### config.mk
export PLATFORM = ihp-sg13g2
export DESIGN_NAME = apb_regif_slave
export DESIGN_NICKNAME = d
export VERILOG_FILES = /design/src/rtl/apb_regif_slave.sv
export SDC_FILE = /design/constraint.sdc
export NUM_CORES = 1
export LEC_CHECK = 0
export BUFFER_PORTS_ARGS = -buffer_cell sg13g2_buf_2
export CAP_MARGIN = 20
export CORE_MARGIN = 30
export CORE_UTILIZATION = 51
export DETAILED_ROUTE_END_ITERATION = 10
export GPL_TIMING_DRIVEN = 0
export PLACE_DENSITY_LB_ADDON = 0.05
export SLEW_MARGIN = 20
export SYNTH_ARGS = -nofsm -noshare
export SYNTH_HDL_FRONTEND = slang
export SYNTH_SLANG_ARGS = --single-unit
### constraint.sdc
create_clock -name clk_i -period 2.04 [get_ports clk_i]
set_input_delay 0.102 -clock clk_i [delete_from_list [all_inputs] [get_ports clk_i]]
set_output_delay 0.102 -clock clk_i [all_outputs]
set_load 0.01 [all_outputs]
### src/rtl/apb_regif_slave.sv
// APB-to-register-interface bridge: one outstanding access, IDLE/WAIT/RESP sequencing.
// Optional WAIT-cycle timeout with error response is compiled in by APB_REGIF_TIMEOUT_EN.
module apb_regif_slave #(
  parameter int DATA_WIDTH     = 32,
  parameter int ADDR_WIDTH     = 32,
  parameter int STRB_WIDTH     = DATA_WIDTH / 8,
  parameter int TIMEOUT_CYCLES = 16
) (
  input  logic                  clk_i,
  input  logic                  srst_i,
  input  logic                  psel,
  input  logic                  penable,
  input  logic                  pwrite,
  input  logic [ADDR_WIDTH-1:0] paddr,
  input  logic [DATA_WIDTH-1:0] pwdata,
  input  logic [STRB_WIDTH-1:0] pstrb,
  output logic                  pready,
  output logic                  pslverr,
  output logic [DATA_WIDTH-1:0] prdata,
  output logic [ADDR_WIDTH-1:0] reg_wr_addr,
  output logic [DATA_WIDTH-1:0] reg_wr_data,
  output logic [STRB_WIDTH-1:0] reg_wr_strb,
  output logic                  reg_wr_en,
  input  logic                  reg_wr_ack,
  output logic [ADDR_WIDTH-1:0] reg_rd_addr,
  output logic                  reg_rd_en,
  input  logic [DATA_WIDTH-1:0] reg_rd_data,
  input  logic                  reg_rd_ack
);

  localparam logic [1:0] ST_IDLE = 2'd0;
  localparam logic [1:0] ST_WAIT = 2'd1;
  localparam logic [1:0] ST_RESP = 2'd2;

  logic [1:0] state;
  logic       is_write;
  logic       setup;
  logic       wr_done;
  logic       rd_done;
  logic       ack_done;
  logic       expire;

  assign setup    = psel & ~penable;
  // Only the ack matching the captured direction counts, and only while waiting.
  assign wr_done  = (state == ST_WAIT) & is_write & reg_wr_ack;
  assign rd_done  = (state == ST_WAIT) & ~is_write & reg_rd_ack;
  assign ack_done = wr_done | rd_done;

`ifdef APB_REGIF_TIMEOUT_EN
  localparam logic [7:0] TO_LAST = 8'(TIMEOUT_CYCLES - 1);

  logic [7:0] wait_cnt;
  logic       pslverr_r;

  // Expiry fires on the last allowed WAIT cycle; an ack in that cycle wins.
  assign expire  = (state == ST_WAIT) & ~ack_done & (wait_cnt == TO_LAST);
  assign pslverr = pslverr_r;

  // WAIT-cycle counter and error flag for the timed-out response.
  always_ff @(posedge clk_i) begin
    if (srst_i) begin
      wait_cnt  <= 8'd0;
      pslverr_r <= 1'b0;
    end else begin
      case (state)
        ST_IDLE: begin
          pslverr_r <= 1'b0;
          if (setup) begin
            wait_cnt <= 8'd0;
          end
        end
        ST_WAIT: begin
          if (ack_done) begin
            pslverr_r <= 1'b0;
          end else begin
            wait_cnt  <= wait_cnt + 8'd1;
            pslverr_r <= expire;
          end
        end
        ST_RESP: begin
          pslverr_r <= 1'b0;
        end
        default: begin
          wait_cnt  <= 8'd0;
          pslverr_r <= 1'b0;
        end
      endcase
    end
  end
`else
  assign expire  = 1'b0;
  assign pslverr = 1'b0;
`endif

  // Transfer sequencing, register-side request outputs and APB response.
  always_ff @(posedge clk_i) begin
    if (srst_i) begin
      state       <= ST_IDLE;
      is_write    <= 1'b0;
      pready      <= 1'b0;
      prdata      <= '0;
      reg_wr_addr <= '0;
      reg_wr_data <= '0;
      reg_wr_strb <= '0;
      reg_wr_en   <= 1'b0;
      reg_rd_addr <= '0;
      reg_rd_en   <= 1'b0;
    end else begin
      case (state)
        ST_IDLE: begin
          pready <= 1'b0;
          if (setup) begin
            state       <= ST_WAIT;
            is_write    <= pwrite;
            reg_wr_addr <= paddr;
            reg_wr_data <= pwdata;
            reg_wr_strb <= pstrb;
            reg_rd_addr <= paddr;
            reg_wr_en   <= pwrite;
            reg_rd_en   <= ~pwrite;
          end
        end
        ST_WAIT: begin
          if (ack_done) begin
            state     <= ST_RESP;
            pready    <= 1'b1;
            reg_wr_en <= 1'b0;
            reg_rd_en <= 1'b0;
            prdata    <= rd_done ? reg_rd_data : '0;
          end else if (expire) begin
            state     <= ST_RESP;
            pready    <= 1'b1;
            reg_wr_en <= 1'b0;
            reg_rd_en <= 1'b0;
            prdata    <= '0;
          end
        end
        ST_RESP: begin
          state  <= ST_IDLE;
          pready <= 1'b0;
        end
        default: begin
          state     <= ST_IDLE;
          pready    <= 1'b0;
          reg_wr_en <= 1'b0;
          reg_rd_en <= 1'b0;
        end
      endcase
    end
  end

endmodule

# After elaboration in Yosys (flattened, before gate mapping)
# Index checks and enable logic that the tools add are counted.
# W data, S select, Z words.
dict set report classes {
  reduce_logical 6
  eq_ne 4
  n_bitwise 11
  mux 11
}
# cell count
set ops {}
lappend ops {{$mux W32} 2}
lappend ops {{$pmux W1 S3} 2}
lappend ops {{$reduce_and A2 Y1} 3}
lappend ops {{$and A1 B1 Y1} 5}
lappend ops {{$not A1 Y1} 5}
lappend ops {{$mux W1} 4}
lappend ops {{$mux W2} 2}
lappend ops {{$ne A2 B2 Y1 const B} 2}
lappend ops {{$pmux W2 S2} 1}
lappend ops {{$reduce_and A3 Y1} 1}
lappend ops {{$eq A2 B1 Y1 const B} 1}
lappend ops {{$eq A2 B2 Y1 const B} 1}
lappend ops {{$logic_not A2 Y1} 1}
lappend ops {{$reduce_or A2 Y1} 1}
lappend ops {{$or A1 B1 Y1} 1}
dict set report totals {
  output_inout_bits 136
  in_bits 107
  word_cells 41
  regBits 106
}

# Logic depth before layout (Yosys ltp)
dict set report logic_depth {
  depth_word 6
  depth_mapped 7
  depth_no_buf 4
}

# Least setup slack after synthesis
# Ideal clock, no wire load.
dict set report synth_timing {
  path_type {register to register}
  from {register state[1]}
  to {register prdata[0]}
  t_required_ns 1.923
  n_path_buf 1
  setup_slack_ns 1.065
  synth_period_minus_slack_ns 0.975
  arrival_ns 0.858
  setup_ns 0.117
  stages_incl_launch_ff 6
  cell_sequence {dfrbpq_1 nand2b_2 nor4_2 buf_8 and2_1 a21o_1}
}
dict set report synth_between {
  elab_chain_cells 5
  word_cells_on_any_way 9
  classes_between {1 x eq/ne; 2 x mux; 5 x bitwise; 1 x reduce/logical}
}
# element line_no
set synth_lines {}
lappend synth_lines {{start: declaration} 35} ;# logic [1:0] state;
lappend synth_lines {{start signal: assignment} 98} ;# state <= ST_IDLE;
lappend synth_lines {{start signal: assignment} 113} ;# state <= ST_WAIT;
lappend synth_lines {{start signal: assignment} 125} ;# state <= ST_RESP;
lappend synth_lines {{$eq A2 B1 Y1 *} {45, 46, 109}}
lappend synth_lines {{$and A1 B1 Y1 (on tied branches) (2 in a row)} {46, 45}}
lappend synth_lines {{$mux W32 or $or A1 B1 Y1 (tied branches)} {129, 47}}
lappend synth_lines {{$mux W32 or $reduce_and A2 Y1 (tied branches)} --}
lappend synth_lines {{end signal: assignment} 129} ;# prdata <= rd_done ? reg_rd_data : '0;
lappend synth_lines {{end: declaration} 19} ;# output logic [DATA_WIDTH-1:0] prdata,
# Every way passes the cells marked *; elsewhere a longest branch is shown, timed or not. The select of a mux whose other input is x is not followed.
# A chain may end at the register's enable or synchronous reset.

# Final worst setup path
dict set report layout_timing {
  from {register state[0]}
  to {register reg_wr_data[26]}
}
dict set report layout_between {
  elab_chain_cells 2
}
# element line_no
set layout_lines {}
lappend layout_lines {{$logic_not A2 Y1} 109} ;# case (state)
lappend layout_lines {{$reduce_and A2 Y1 (no source line)} --}
lappend layout_lines {{end signal: assignment} 116} ;# reg_wr_data <= pwdata;
lappend layout_lines {{end: declaration} 21} ;# output logic [DATA_WIDTH-1:0] reg_wr_data,
# No other way between the ends.

==> flow_summary_export.csv <==
group,metric,value,unit
detailed_routing,metal2_length,15320,um
grt,grt_util_all_layers,0.1033,
synth,syn-instance-count,466,
grt,grt_max_degree,17,
die,io_pins,243,
run_status,status,"finished with violations",
clocking,cts_tree,"built",
critical_path,crit_path_start_kind,"flop",
detailed_routing,wl_metal3,11500,um
clocking,cts.path.max_buffers,2,
grt,grt_pass1_vias,5027,
synth,synth_cell_types,21,
synth,synth_area,8274,sq um
clocking,cts_setup_buffers,0,
clocking,cts-resized-gates,0,
critical_path,cp.buffers_inverters,6,
synth,yosysWarnings,1,
synth,synth.avg_cell_area,17.75,sq um
cells_and_area,postLayoutCoreUtil,0.8561,
die,start_util,0.5234,
grt,antenna_found_initial,0,
timing,hold_slack,0.07130,ns
die,die_w,187.4,um
critical_path,path_cells,"nand3b_1 -> buf_1 -> buf_2 -> buf_1 -> buf_2 -> buf_1 -> nand2_1 -> a21oi_1 -> dlygate4sd3_1",
timing,fin_skew,0.002720,ns
cells_and_area,final_cell_mix,"buf_2 (246), nand2_1 (138), dfrbpq_1 (106), tiehi (106), dlygate4sd3_1 (103)",
critical_path,critPathMaxStageDelay,0.38,ns
detailed_routing,viasPerCell,5.008,
clocking,clkSinkCount,106,
clocking,clock_latency,0.34,ns
timing,drv_fanout,1,
clocking,clk_pin_slew,0.04,ns
place,globalplace.congestion,0.6114,
critical_path,critPathCaptureType,"flop",
power,p_per_area,336.6,nW/um^2
critical_path,crit_top_cell,"buf_1",
detailed_routing,wl_per_cell,28.69,um
timing,finalCriticalPeriod,1.726,ns
critical_path,critPathTopFamily,"buffers and inverters",
power,power.static_leakage,270.1,nW
detailed_routing,drc_errors,0,
timing,max_slew_margin,0.8308,
timing,rsz0062_at_grt,"false",
timing,finalCritPeriodShare,0.8460,
place,dp_hpwl,20360,um
cells_and_area,layout_commonest_cell,"buf_2",
power,ir_worst_vdd,0.005499,V
detailed_routing,wl,27720,um
flow_run,max_cap_violations,0,
clocking,cts_root_buffer,"buf_4",
timing,tns,0,ns
place,io_buffers,241,
die,row_count,33,
synth,ys_ff_latch,106,
timing,finalSetupViolCount,0,
timing,slew_violations,0,
critical_path,worstPathMaxFanout,8,
place,dpl.cell_count,840,
detailed_routing,wl_metal4,888,um
cells_and_area,drive_above_1_share,0.2774,
timing,fmax,0.5795,GHz
worst_hold_path,hp-class,"input pin to flop",
timing,hold_viol_final,0,
clocking,htreeDepth,4,
cells_and_area,num_antenna_cells,0,
grt,grt_pass1_wl,40490,um
critical_path,worstPathArrival,1.95,ns
die,design.core.area,15810,sq um
cells_and_area,fin_cells,966,
timing,worstMarginPinSlew,0.4243,ns
critical_path,crit_required,2.26,ns
grt,grt-ovfl-total,0,
die,dieArea,35110,sq um
clocking,ctsHoldBuffers,103,
run_status,violations,"fanout limit",
synth,synth_top_flop_cell,"dfrbpq_1",
critical_path,crit_type,"flop to flop",
synth,yosysSeqAreaShare,0.6276,
die,die_y,187.4,um
detailed_routing,drt_iter0_drc,285,
detailed_routing,first_pass_iters,4,
detailed_routing,vias,4838,
clocking,numCtsBuffers,17,
critical_path,slowest_stage,"dlygate4sd3_1",
detailed_routing,ant_nets,0,
cells_and_area,synthToLayoutAreaGrowth,63.55,%
cells_and_area,nets,1069,
die,taps,0,
worst reg2reg max path: stages (launching register included):
cell	delay, ns
dfrbpq_1	0.21
nand3b_1	0.08
buf_1	0.14
buf_2	0.12
buf_1	0.18
buf_2	0.15
buf_1	0.17
nand2_1	0.10
a21oi_1	0.09
dlygate4sd3_1	0.38
layer usage:
layer   vias to the layer above  global-route usage  part of all wire
Metal5                        -                   0           0.00014
Metal4                        2            0.002337             0.032
Metal3                      127              0.1532              0.41
Metal2                     2260              0.2709              0.55
Metal1                     2449                   -                 -
Yosys cell counts (2+ instances only):
master / instances / area [sq um]
dfrbpq_1: 106 / 5193
nor2_1: 5 / 36.29
nor2b_1: 2 / 18.14
inv_1: 4 / 21.77
o21ai_1: 2 / 18.14
buf_2: 5 / 45.36
nand2_1: 138 / 1002
a21o_1: 32 / 406.4
buf_1: 55 / 399.2
a21oi_1: 72 / 653.2
and2_1: 32 / 290.3
nor3_1: 2 / 18.14
buf_8: 3 / 70.76
path summary, 6_finish.rpt:
path         slack [ns]  cells past startpoint                      endpoint                        start
max                0.31                      9  reg_wr_data[26]$_SDFFE_PP0P_        state[0]$_SDFFE_PP0P_
min                0.07                      4         state[1]$_SDFFE_PP0P_                   reg_wr_ack
max reg2reg        0.31                      9  reg_wr_data[26]$_SDFFE_PP0P_        state[0]$_SDFFE_PP0P_
min reg2reg        0.30                      2   reg_wr_strb[1]$_SDFFE_PP0P_  reg_wr_strb[1]$_SDFFE_PP0P_
area by class of cell:
| cell class | count | area, sq um |
|---|---|---|
| sequential | 106 | 5193 |
| timing repair buffer | 372 | 4072 |
| multi-input combinational | 291 | 2529 |
| fill | 526 | 2275 |
| tie | 107 | 776.6 |
| buffer | 63 | 515.3 |
| clock buffer | 17 | 391.9 |
| clock inverter | 6 | 32.66 |
| inverter | 4 | 21.77 |
metrics by stage:
| step | setup WS (ns) | total power, mW | instance area [sq um] |
|---|---|---|---|
| 6_report | 0.3143 | 4.555 | 13530 |
| 2_1_floorplan | 1.065 | 3.125 | 9036 |
| 4_1_cts | 0.3145 | 4.552 | 13530 |
| 3_3_place_gp | 0.9175 | 3.311 | 11220 |
| 5_1_grt | 0.1688 | 4.680 | 13530 |
| 3_5_place_dp | 0.6887 | 3.340 | 11430 |
state kept, by name, summed over array words and instances, names as in the netlist:
register	count
prdata	32
pready	1
reg_wr_strb	4
reg_wr_en	1
state	2
is_write	1
reg_wr_data	32
reg_rd_en	1
reg_rd_addr	32
where the power goes:
group | internal, mW | switching (mW) | total, mW
sequential | 2.91 | 0.0325 | 2.94
clock | 0.601 | 0.505 | 1.11
combinational | 0.273 | 0.233 | 0.506
cell families (layout without fill, tap and decap cells):
family	Yosys count	after routing	synth area share
DFF	106	106	0.6276
AOI/OAI and AO/OA	106	106	0.1303
and+or+nand+nor	184	184	0.1732
buffers and inverters	67	462	0.06491
other	2	107	0.001754
muxes	1	1	0.002193
(Power assumes the default switching activity.)
